**config.mk**
```make
export PLATFORM = ihp-sg13g2
export DESIGN_NAME = serial_sub
export DESIGN_NICKNAME = d
export VERILOG_FILES = /design/src/rtl/sub_pkg.sv /design/src/rtl/full_sub.sv /design/src/rtl/serial_sub.sv
export SDC_FILE = /design/constraint.sdc
export NUM_CORES = 1
export LEC_CHECK = 0
export BUFFER_PORTS_ARGS = -buffer_cell sg13g2_buf_2
export CORE_ASPECT_RATIO = 1.5
export CORE_MARGIN = 20
export CORE_UTILIZATION = 40
export DETAILED_ROUTE_END_ITERATION = 7
export HOLD_SLACK_MARGIN = 0.02
export PLACE_DENSITY = 0.71
export SYNTH_ARGS = -nofsm -noshare
export SYNTH_HDL_FRONTEND = slang
export SYNTH_HIERARCHICAL = 1
export SYNTH_SLANG_ARGS = --single-unit
```
**constraint.sdc**
```tcl
create_clock -name clk -period 1.4 [get_ports clk]
set_input_delay 0.28 -clock clk [delete_from_list [all_inputs] [get_ports clk]]
set_output_delay 0.28 -clock clk [all_outputs]
set_load 0.03 [all_outputs]
```
**src/rtl/sub_pkg.sv**
```systemverilog
// Shared types and width bounds for the bit-serial subtractor.
package sub_pkg;

    typedef enum logic {
        IDLE = 1'b0,
        RUN  = 1'b1
    } state_e;

    localparam int MIN_WIDTH = 2;
    localparam int MAX_WIDTH = 64;

endpackage

```
**src/rtl/full_sub.sv**
```systemverilog
// Single-bit full subtractor cell: d = x - y - bin, with borrow-out.
module full_sub (
    input  logic x_i,
    input  logic y_i,
    input  logic bin_i,
    output logic d_o,
    output logic bout_o
);

    assign d_o    = x_i ^ y_i ^ bin_i;
    assign bout_o = (~x_i & y_i) | (~(x_i ^ y_i) & bin_i);

endmodule

```
**src/rtl/serial_sub.sv**
```systemverilog
// Bit-serial A - B - bin, LSB first, one bit per clock through a single full_sub cell.
// Results are loaded only on the MSB edge, so the outputs never show partial values.
module serial_sub
    import sub_pkg::*;
#(
    parameter  int WIDTH = 8,
    localparam int CNT_W = $clog2(WIDTH)
) (
    input  logic             clk,
    input  logic             rst_n,
    input  logic             start,
    input  logic [WIDTH-1:0] a,
    input  logic [WIDTH-1:0] b,
    input  logic             bin,
    output logic             busy,
    output logic             done,
    output logic [WIDTH-1:0] diff,
    output logic             bout,
    output logic             ovf
);

    if (WIDTH < MIN_WIDTH || WIDTH > MAX_WIDTH) begin : g_width_check
        $error("serial_sub: WIDTH=%0d outside legal range %0d..%0d", WIDTH, MIN_WIDTH, MAX_WIDTH);
    end

    localparam logic [CNT_W-1:0] CNT_LAST = CNT_W'(WIDTH - 1);

    state_e           state_q;
    logic [WIDTH-1:0] a_sr_q;
    logic [WIDTH-1:0] b_sr_q;
    logic [WIDTH-1:0] d_sr_q;
    logic [WIDTH-1:0] d_sr_d;
    logic [WIDTH-1:0] diff_q;
    logic [CNT_W-1:0] cnt_q;
    logic             borrow_q;
    logic             bout_q;
    logic             ovf_q;
    logic             done_q;
    logic             cell_d;
    logic             cell_bo;

    full_sub u_cell (
        .x_i    (a_sr_q[0]),
        .y_i    (b_sr_q[0]),
        .bin_i  (borrow_q),
        .d_o    (cell_d),
        .bout_o (cell_bo)
    );

    // Each new difference bit enters at the MSB, so after WIDTH shifts bit 0 holds the LSB.
    assign d_sr_d = {cell_d, d_sr_q[WIDTH-1:1]};

    always_ff @(posedge clk or negedge rst_n) begin
        if (!rst_n) begin
            state_q  <= IDLE;
            a_sr_q   <= '0;
            b_sr_q   <= '0;
            d_sr_q   <= '0;
            diff_q   <= '0;
            cnt_q    <= '0;
            borrow_q <= 1'b0;
            bout_q   <= 1'b0;
            ovf_q    <= 1'b0;
            done_q   <= 1'b0;
        end else begin
            done_q <= 1'b0;
            case (state_q)
                IDLE: begin
                    if (start) begin
                        a_sr_q   <= a;
                        b_sr_q   <= b;
                        borrow_q <= bin;
                        cnt_q    <= '0;
                        state_q  <= RUN;
                    end
                end
                RUN: begin
                    a_sr_q   <= a_sr_q >> 1;
                    b_sr_q   <= b_sr_q >> 1;
                    d_sr_q   <= d_sr_d;
                    borrow_q <= cell_bo;
                    cnt_q    <= cnt_q + 1'b1;
                    if (cnt_q == CNT_LAST) begin
                        // borrow_q still holds the borrow into the MSB here.
                        diff_q  <= d_sr_d;
                        bout_q  <= cell_bo;
                        ovf_q   <= borrow_q ^ cell_bo;
                        done_q  <= 1'b1;
                        state_q <= IDLE;
                    end
                end
                default: state_q <= IDLE;
            endcase
        end
    end

    assign busy = (state_q == RUN);
    assign done = done_q;
    assign diff = diff_q;
    assign bout = bout_q;
    assign ovf  = ovf_q;

endmodule
```
# Word-level counts from Yosys, hierarchy flattened
# Index checks and enable logic that the tools add are counted.
[word_totals]
regBits = 40
in_bits = 20
output_inout_bits = 12
elab_cells = 36
[op_classes]
addsub = 1
eq_ne = 2
n_mux = 13
bitwise_logic = 9
reduce_logical = 1
[op_table]
columns = ["operator", "n"]
rows = [
  ["$pmux 8 s2", 2],
  ["$mux 8", 2],
  ["$pmux 3 s2", 1],
  ["$mux 1", 5],
  ["$pmux 1 s2", 2],
  ["$add 3x1->3 const B", 1],
  ["$eq 3x3->1 const B", 1],
  ["$mux 3", 1],
  ["$not 1->1", 3],
  ["$xor 1x1->1", 3],
  ["$and 1x1->1", 2],
  ["$ne 2x2->1 const B", 1],
  ["$reduce_and 2->1", 1],
  ["$or 1x1->1", 1],
]

# Longest topological paths before layout
# Gate-level depths: netlist (run 1).
[depth]
ltp_word = 5
mapped_depth = 6
ltp_nobuf = 4

# By module
# The synthesis (run 1) kept the hierarchy.
[modules_own_cells]
columns = ["module", "instances", "cells_each", "area_per_inst_um2", "seq_area_each_um2"]
rows = [
  ["serial_sub", 1, 150, 3095.4, 1910.6],
  ["full_sub", 1, 5, 52.6, 0.0],
]

# Worst setup path after synthesis (run 1)
# Ideal clock, no wire load.
[synth_path]
path_kind = "flip-flop to flip-flop"
start = "register state_q, in the netlist busy"
end = "register diff_q[1], in the netlist diff[1]"
setup_time_ns = 0.119
arrival_ns = 0.783
t_required_ns = 1.281
slack_ns = 0.498
path_stages_with_launch = 6
n_path_buf = 3
period_less_slack_ns = 0.902
path_cell_list = "dfrbpq_1 -> buf_8 -> nand4_1 -> buf_4 -> buf_16 -> mux2_1"
[synth_between]
elab_chain_len = 1
[synth_rtl]
columns = ["element", "line", "source"]
rows = [
  ["start, declared", "serial_sub.sv:28", "state_e state_q;"],
  ["start signal, assigned", "serial_sub.sv:55", "state_q <= IDLE;"],
  ["start signal, assigned", "serial_sub.sv:74", "state_q <= RUN;"],
  ["start signal, assigned", "serial_sub.sv:89", "state_q <= IDLE;"],
  ["$reduce_and 2->1 (no line)", "--", ""],
  ["end signal, assigned", "serial_sub.sv:85", "diff_q <= d_sr_d;"],
  ["end, declared", "serial_sub.sv:33", "logic [WIDTH-1:0] diff_q;"],
]
# Every way passes these cells.
# A chain may end at the register's enable or synchronous reset.

# Worst setup path after layout (run 1)
[layout_path]
start = "register state_q, in the netlist busy"
end = "output busy"
[layout_lines]
columns = ["element", "line", "source"]
rows = [
  ["end, declared", "serial_sub.sv:15", "output logic busy,"],
]
# No word-level cell between the ends.

==> impl_metrics.tcl, run 1 <==
set metrics [dict create \
    seq_area_frac_synth_pct 60.7 \
    fp.dieH_um 149 \
    antenna_violating_nets_post_route 0 \
    mappedNetlistArea_um2 3150 \
    syn2layout_area_growth_pct 13.7 \
    post-synth-top-count-cell "sg13g2_dfrbpq_1" \
    multi_input_area_um2 1080 \
    min_delay_path_depth 3 \
    post_cts_hold_buffer_count 0 \
    num-nets-final 228 \
    place.detailed.instances 197 \
    path_buf_inv 2 \
    crit_path_arrival_time_ns 0.85 \
    detail_route.drc_violations 0 \
    io_pins 32 \
    main_area_contributors_after_synthesis "sg13g2_dfrbpq_1 (61%), sg13g2_mux2_1 (9.8%), sg13g2_o21ai_1 (5.8%), sg13g2_a21oi_1 (4.9%), sg13g2_nand2_1 (4.8%)" \
    timing_max_transition_violations_final 0 \
    fin_hold_ws_ns 0.230 \
    worst_clock_skew_ns 0.00394 \
    clock_path_buffers 2 \
    metal4_usage_pct 0 \
    horizontal_die_dimension_um 112 \
    grt_max_degree 9 \
    post_route_cells_drive_above_1_share_pct 20.3 \
    grt_most_used_layer "Metal2" \
    clock_latency_on_the_worst_skew_pair_ns 0.22 \
    cts_sinks 39 \
    worstReg2RegEnd "b_sr_q[2]" \
    synthesis.yosys.warnings 4 \
    critPathKind "reg2out" \
    layoutNonFillerInstCount 207 \
    postSynthCellCount 155 \
    clock_pin_slew_reported_for_the_worst_setup_and_hold_paths_after_clock_tree_synthesis_ns 0.04 \
    p_per_area_nw_per_um2 1090 \
    floorplan.core_area_um2 7620 \
    io_buffer_count 31 \
    max_fanout_violation_count 0 \
    global_route_metal3_usage_pct 6.36 \
    synth_fp_nets 175 \
    power.leakage_uw 0.268 \
    timing.critical_path.slowest_stage_cell "sg13g2_dfrbpq_1" \
    totalNegativeSetupSlack_ns 0 \
    cts_htree_levels 3 \
    design_power_total_uw 3890 \
    initial_utilization_pct 41.3 \
    timing.final.crit_period_ns 1.13 \
    grt_setup_unrepaired "no" \
    ir_worst_vdd_uv 4840 \
    register_area_um2 1910 \
    drt_iter0_markers 40 \
    std_cell_rows 28 \
    num_vias 1152 \
    crit_path_max_fanout 8 \
    number_of_inserted_filler_cells_in_the_final_layout 461 \
    globalRouteOverflowTotal 0 \
    synth.ff_latch_count 39 \
    synthDominantCellAreaShare_pct 60.7 \
    cts_repair_resize_count 0 \
    wirelength_um 4670 \
    count_of_inserted_antenna_diode_cells 0 \
    fin_crit_sh_pct 81.0 \
    crit_path_cell_trace "buf_1 > buf_2" \
    r2r_worst_path_depth 4 \
    cts_tree "done" \
    cts-buffers-inserted 9 \
    setup-violations-final 0 \
    metal2_usage_pct 10.9 \
    timing.hold.worst.class "in2reg" \
    synth-main-ff-cell "sg13g2_dfrbpq_1" \
    setup_fix_bufs_post_cts 0 \
    worstSetupStartpointType "flip-flop" \
    cts_root_buf "sg13g2_buf_4" \
    first_global_vias 1212 \
    vias_per_cell 5.57 \
    max_clock_freq_mhz 881 \
    synth.largest_area_cell "sg13g2_dfrbpq_1" \
    worst_ep_required_time_ns 1.12 \
    timing_hold_violations_final 0 \
    cp_num_cells 2 \
    worst_reg2reg_startpoint "busy" \
    whs_endpoint "b_sr_q[7]" \
    grtUsageTotal_pct 4.17 \
    largest_delay_share_family_worst_path "buffers and inverters" \
    routabilityCongestion 0.518 \
    worst_pin_slew_ns 0.230 \
    routedWlPerCell_um 22.6 \
    dp_worst_setup_slack_ns 0.420 \
    yosysUniqueCellTypes 17 \
    floorplan.tapcells 0 \
    cap_violations 0 \
    detailedPlacementHpwl_um 3540 \
    run_status "complete, no violations" \
    critPathMaxStageDelay_ns 0.28 \
    drt-pass1-iter-count 4 \
    synth_cell_count_leaders "sg13g2_dfrbpq_1 (39), sg13g2_nand2_1 (21), sg13g2_o21ai_1 (20)" \
    r2r_slack_ns 0.49 \
    synth.avg_cell_area_um2 20.3 \
    hp-start "b[7]" \
    first_pass_grt_wire_length_um 7370 \
    final_critical_path_setup_slack_ns 0.266 \
    antenna_found_initial 0 \
    floorplan.die_area_um2 16700 \
    end_kind "output port" \
    maxSlewHeadroom_pct 90.8 \
]
[worst min-delay path, cell delays in order]
cell and delay (ns):
sg13g2_buf_2 0.06, sg13g2_nand2_1 0.03, sg13g2_a21oi_1 0.05
[registers in the layout (all words and copies together) (netlist names)]
register,flops
a_sr_q,8
b_sr_q,8
borrow_q,1
bout,1
busy,1
cnt_q,3
d_sr_q,7
diff,8
done,1
ovf,1
[cells in the final DEF, fill, tap and decap left out, types with 3 or more instances in the layout]
cell and count:
sg13g2_a21oi_1 17, sg13g2_buf_1 20, sg13g2_buf_2 33, sg13g2_buf_4 9, sg13g2_dfrbpq_1 39, sg13g2_inv_1 3
sg13g2_mux2_1 17, sg13g2_nand2_1 21, sg13g2_nand2b_1 5, sg13g2_nor2b_1 16, sg13g2_o21ai_1 20, sg13g2_xnor2_1 4
[layout make-up]
cell class / instances / area share [%]
Clock inverter: 1 / 0.152
Timing Repair Buffer: 53 / 12.4
Clock buffer: 9 / 3.65
Inverter: 2 / 0.304
Sequential cell: 39 / 53.4
Multi-Input combinational cell: 103 / 30.1
[where the power goes]
group / switching, uW / internal, uW
registers: 194 / 2180
logic: 505 / 541
clock network: 240 / 237
total: 939 / 2950
[cells by family (layout without fill, tap and decap cells)]
kind of cell	after synthesis	count (layout)	synth area share, %
buffers and inverters	13	65	5.07
DFF	39	39	60.7
and+or+nand+nor	44	44	11.5
xor gates and xnor gates	5	5	2.31
AOI/OAI and AO/OA	37	37	10.7
muxes	17	17	9.80
[through the flow]
step	cell area [um^2]	utilization, %
4_1_cts	3580	47.0
6_report	3580	47.0
3_5_place_dp	3440	45.2
2_1_floorplan	3150	-
3_3_place_gp	3440	45.2
5_1_grt	3580	47.0
[per-layer routing]
metal	share of wire [%]	wire, um
Metal5	0	0
Metal4	0.41	19
Metal2	55	2560
Metal3	45	2100
[worst max-delay path by stage]
stage                      to  start
floorplan             diff[1]   busy
global placement    a_sr_q[4]  start
detailed placement  a_sr_q[6]  start
CTS                      busy   busy
global route             busy   busy
finish                   busy   busy
Note: power is estimated with default switching activity, not from simulation.
==> run 2, diff against run 1 <==
==> constraint.sdc (replaced) <==
create_clock -name clk -period 1.1 [get_ports clk]
set_input_delay 0.22 -clock clk [delete_from_list [all_inputs] [get_ports clk]]
set_output_delay 0.22 -clock clk [all_outputs]
set_load 0.03 [all_outputs]
==> run 2 against run 1 <==
Sequential power rose by 27%. Via count fell by 2.6%. Largest power group unchanged. Global-route usage rose by 0.094 points. Design area rose by 0.30%. Clock power rose by 25%. Cell count rose by 0.97%. Worst setup slack got worse by 0.12 ns. Sequential share of layout area fell by 0.16 points. Critical path depth did not move. Register-to-register slack got worse by 0.26 ns. Utilization rose by 0.14 points.
==> impl_metrics.tcl, run 2 (same netlist as run 1, synthesis figures left out) <==
set metrics [dict create \
    io_pins 32 \
    critPathKind "reg2out" \
    run_status "complete, no violations" \
    cts_sinks 39 \
    cts_root_buf "sg13g2_buf_4" \
    routedWlPerCell_um 22.4 \
    cap_violations 0 \
    clock_latency_on_the_worst_skew_pair_ns 0.22 \
    timing.final.crit_period_ns 0.954 \
    clock_path_buffers 2 \
    topRoutingLayerUsed "Metal4" \
    multi_input_area_um2 1080 \
    routabilityCongestion 0.510 \
    drt-pass1-iter-count 4 \
    fin_crit_sh_pct 86.7 \
    initial_utilization_pct 41.3 \
    crit_path_max_fanout 5 \
    setup-violations-final 0 \
    post_route_cells_drive_above_1_share_pct 19.1 \
    std_cell_rows 28 \
    path_buf_inv 2 \
    floorplan.tapcells 0 \
    number_of_inserted_filler_cells_in_the_final_layout 452 \
    worst_clock_skew_ns 0.00491 \
    cts_htree_levels 3 \
    cts_tree "done" \
    crit_path_cell_trace "buf_1 > buf_2" \
    ir_worst_vdd_uv 15600 \
    io_buffer_count 31 \
    worst_ep_required_time_ns 0.88 \
    antenna_found_initial 0 \
    num_vias 1122 \
    p_per_area_nw_per_um2 1380 \
    max_clock_freq_mhz 1050 \
    horizontal_die_dimension_um 112 \
    grt_max_degree 9 \
    first_global_vias 1203 \
    mostFrequentLayoutCell "sg13g2_dfrbpq_1" \
    end_kind "output port" \
    layoutNonFillerInstCount 209 \
    detail_route.drc_violations 0 \
    wirelength_um 4680 \
    worstSetupStartpointType "flip-flop" \
    register_area_um2 1910 \
    grtUsageTotal_pct 4.27 \
    first_pass_grt_wire_length_um 7520 \
    min_delay_path_depth 3 \
    detailedPlacementHpwl_um 3680 \
    critPathMaxStageDelay_ns 0.21 \
    clock_pin_slew_reported_for_the_worst_setup_and_hold_paths_after_clock_tree_synthesis_ns 0.04 \
    timing.hold.worst.class "in2reg" \
    cp_num_cells 2 \
    globalRouteOverflowTotal 0 \
    crit_path_arrival_time_ns 0.73 \
    power.leakage_uw 0.269 \
    r2r_worst_path_depth 3 \
    totalNegativeSetupSlack_ns 0 \
    num-nets-final 230 \
    most-common-layout-cells "sg13g2_dfrbpq_1 (39), sg13g2_buf_2 (31), sg13g2_buf_1 (24), sg13g2_nand2_1 (21), sg13g2_o21ai_1 (20)" \
    vias_per_cell 5.37 \
    fp.dieH_um 149 \
    post_cts_hold_buffer_count 0 \
    cts-buffers-inserted 9 \
    maxSlewHeadroom_pct 90.9 \
    metal3_length_um 2080 \
    timing_max_transition_violations_final 0 \
    timing_hold_violations_final 0 \
    cts_repair_resize_count 0 \
    metal4WireLength_um 24 \
    largest_delay_share_family_worst_path "buffers and inverters" \
    grt_setup_unrepaired "no" \
    floorplan.die_area_um2 16700 \
    place.detailed.instances 199 \
    syn2layout_area_growth_pct 14.1 \
    count_of_inserted_antenna_diode_cells 0 \
    setup_fix_bufs_post_cts 0 \
    timing.critical_path.slowest_stage_cell "sg13g2_dfrbpq_1" \
    worst_pin_slew_ns 0.227 \
    floorplan.core_area_um2 7620 \
    antenna_violating_nets_post_route 0 \
    max_fanout_violation_count 0 \
    wl_metal2_um 2580 \
    drt_iter0_markers 51 \
]
run 2: cell count changes in the layout (fill, tap and decap cells not counted), sizes merged:
cell / previous run / this run
buf: 62 / 64
run 2: routing by layer:
metal | vias to the layer above | global-route usage (%)
Metal2 | 458 | 10.8
Metal4 | 0 | 0
Metal3 | 4 | 6.78
Metal1 | 660 | -
Metal5 | - | 0
run 2: final timing paths:
kind	from	to	slack (ns)
max in group asynchronous	rst_n	ovf	0.59
worst max register to register	cnt_q[0]	diff[2]	0.23
worst min register to register	a_sr_q[3]	a_sr_q[2]	0.29
worst min-delay path	a[7]	a_sr_q[7]	0.17
worst max-delay path	busy	busy	0.15
min in group asynchronous	rst_n	a_sr_q[3]	0.21
run 2: tightest hold or removal path, cell delays in order:
cell            delay, ns
sg13g2_buf_2         0.06
sg13g2_nand2_1       0.03
sg13g2_a21oi_1       0.05
run 2: through the flow:
stage | utilization (%) | hold WS, ns | power (uW) | area [um^2] | setup WS (ns)
final | 47.1 | 0.173 | 4960 | 3590 | 0.146
after floorplan | - | 0.260 | 4070 | 3150 | 0.198
after global routing | 47.1 | 0.155 | 5210 | 3590 | 0.0793
after global placement | 45.3 | 0.271 | 4360 | 3450 | 0.290
after CTS | 47.1 | 0.163 | 5020 | 3590 | 0.123
after detailed placement | 45.3 | 0.277 | 4410 | 3450 | 0.259
run 2: final cells by class:
class                   count  share of cell area (%)
repair buffers             55                    12.7
clock buffers               9                    3.64
multi-input cells         103                    30.0
inverters                   2                   0.303
flip-flops and latches     39                    53.2
clock inverters             1                   0.152
run 2: power by group:
group / internal (uW) / switching (uW)
registers: 2770 / 240
logic: 694 / 654
clock network: 302 / 295
total: 3770 / 1190
==> run 3, diff against run 2 <==
--- a/config.mk
+++ b/config.mk
@@ -9,6 +9,7 @@
 export CORE_ASPECT_RATIO = 1.5
 export CORE_MARGIN = 20
 export CORE_UTILIZATION = 40
+export CTS_BUF_LIST = sg13g2_buf_2
 export DETAILED_ROUTE_END_ITERATION = 7
 export HOLD_SLACK_MARGIN = 0.02
 export PLACE_DENSITY = 0.71
==> run 3 against run 2 <==
Cell count is the same. Non-clock buffer count unchanged. Power fell by 3.2%. Sequential share of layout area grew 0.74 points. Flip-flop and latch count stayed put. Via count is essentially flat. Count of clock-buffer cells in the layout unchanged. Register-to-register slack is essentially flat.
==> impl_metrics.tcl, run 3 (same netlist as run 1, synthesis figures left out) <==
set metrics [dict create \
    detail_route.drc_violations 0 \
    first_global_vias 1202 \
    first_pass_grt_wire_length_um 7540 \
    power_frac_seq_pct 62.5 \
    end_kind "output port" \
    num_vias 1123 \
    grt_setup_unrepaired "no" \
    power.leakage_uw 0.271 \
    crit_path_cell_trace "buf_1 > buf_2" \
    place_area_um2 3450 \
    floorplan.die_area_um2 16700 \
    fp.dieH_um 149 \
    setup-violations-final 0 \
    antenna_violating_nets_post_route 0 \
    maxSlewHeadroom_pct 90.9 \
    critPathKind "reg2out" \
    max_fanout_violation_count 0 \
    fin_hold_ws_ns 0.144 \
    design_power_total_uw 4800 \
    clock_path_buffers 2 \
    cap_violations 0 \
    cts-buffers-inserted 9 \
    p_per_area_nw_per_um2 1350 \
    clock_latency_on_the_worst_skew_pair_ns 0.24 \
    std_cell_rows 28 \
    drt_iter0_markers 57 \
    timing_hold_violations_final 0 \
    num-nets-final 230 \
    power_frac_clock_pct 9.4 \
    max_clock_freq_mhz 1020 \
    timing.hold.worst.class "in2reg" \
    run_status "complete, no violations" \
    multi_input_area_um2 1080 \
    p_comb_share_pct 28.1 \
    crit_path_max_fanout 5 \
    floorplan.tapcells 0 \
    critPathMaxStageDelay_ns 0.22 \
    floorplan.core_area_um2 7620 \
    totalNegativeSetupSlack_ns 0 \
    syn2layout_area_growth_pct 12.5 \
    post_route_cells_drive_above_1_share_pct 19.1 \
    wirelength_um 4700 \
    worstSetupStartpointType "flip-flop" \
    cts_tree "done" \
    horizontal_die_dimension_um 112 \
    worst_clock_skew_ns 0.00836 \
    metal3_length_um 2090 \
    cts_sinks 39 \
    cts_repair_resize_count 0 \
    routedWlPerCell_um 22.5 \
    dp_worst_setup_slack_ns 0.259 \
    worst_pin_slew_ns 0.228 \
    grt_max_degree 9 \
    antenna_found_initial 0 \
    fin_crit_sh_pct 89.3 \
    cts_root_buf "sg13g2_buf_2" \
    wl_metal2_um 2590 \
    grtUsageTotal_pct 4.27 \
    netSwitchingPower_uw 1180 \
    path_buf_inv 2 \
    vias_per_cell 5.37 \
    hp-start "a[7]" \
    globalRouteOverflowTotal 0 \
    drt-pass1-iter-count 4 \
    routabilityCongestion 0.510 \
    initial_utilization_pct 41.3 \
    io_pins 32 \
    timing_max_transition_violations_final 0 \
    ir_worst_vdd_uv 14500 \
    number_of_inserted_filler_cells_in_the_final_layout 459 \
    register_area_um2 1910 \
    clock_pin_slew_reported_for_the_worst_setup_and_hold_paths_after_clock_tree_synthesis_ns 0.06 \
    setup_fix_bufs_post_cts 0 \
    worst_reg2reg_startpoint "cnt_q[0]" \
    detailedPlacementHpwl_um 3680 \
    count_of_inserted_antenna_diode_cells 0 \
    cts_htree_levels 3 \
    final_area_um2 3540 \
    most-common-layout-cells "sg13g2_buf_2 (40), sg13g2_dfrbpq_1 (39), sg13g2_buf_1 (24), sg13g2_nand2_1 (21), sg13g2_o21ai_1 (20)" \
    timing.final.crit_period_ns 0.982 \
    post_cts_hold_buffer_count 0 \
    io_buffer_count 31 \
    switching_power_as_a_share_of_total_power_pct 24.6 \
    mostFrequentLayoutCell "sg13g2_buf_2" \
    power.internal_uw 3620 \
    largest_delay_share_family_worst_path "buffers and inverters" \
    worst_setup_path_startpoint "busy" \
    crit_path_arrival_time_ns 0.76 \
    metal4WireLength_um 21 \
    final_critical_path_setup_slack_ns 0.118 \
    worst_ep_required_time_ns 0.88 \
    timing.critical_path.slowest_stage_cell "sg13g2_dfrbpq_1" \
]
==> run 3: cell types whose count changed in the layout (fill, tap and decap cells not counted) <==
cell and change:
sg13g2_buf_2 +9, sg13g2_buf_4 -9
==> run 3: power groups by stage <==
stage               clock (uW)  sequential (uW)  combinational (uW)
floorplan                    0             3160                 910
global placement             0             3030                1330
detailed placement           0             3040                1360
CTS                        471             3010                1370
global route               528             3050                1480
finish                     451             3000                1350
==> run 3: final cells by class <==
class	instances	area share, %
Sequential cell	39	53.9
Clock inverter	1	0.154
Timing Repair Buffer	55	12.9
Clock buffer	9	2.31
Multi-Input combinational cell	103	30.4
Inverter	2	0.307
==> run 3: tightest hold or removal path, cell delays in order <==
cell,delay [ns]
sg13g2_buf_2,0.06
sg13g2_nand2_1,0.03
sg13g2_a21oi_1,0.05
==> run 3: layer usage <==
| metal | vias to the layer above | part of all wire [%] | global-route usage, % |
|---|---|---|---|
| Metal1 | 659 | - | - |
| Metal2 | 462 | 55 | 10.8 |
| Metal3 | 2 | 44 | 6.78 |
| Metal4 | 0 | 0.45 | 0 |
| Metal5 | - | 0 | 0 |
==> run 3: path summary, 6_finish.rpt <==
check | to | slack (ns) | cells after the start
setup / recovery | busy | 0.12 | 2
hold / removal | a_sr_q[7] | 0.14 | 3
setup reg to reg | diff[2] | 0.23 | 3
hold reg to reg | a_sr_q[2] | 0.29 | 2
max in group asynchronous | ovf | 0.61 | 2
min in group asynchronous | a_sr_q[3] | 0.18 | 1
==> run 3: stage by stage <==
step | utilization, % | cells
floorplan | - | 155
global placement | 45.3 | 199
detailed placement | 45.3 | 199
CTS | 46.5 | 209
global route | 46.5 | 209
finish | 46.5 | 209
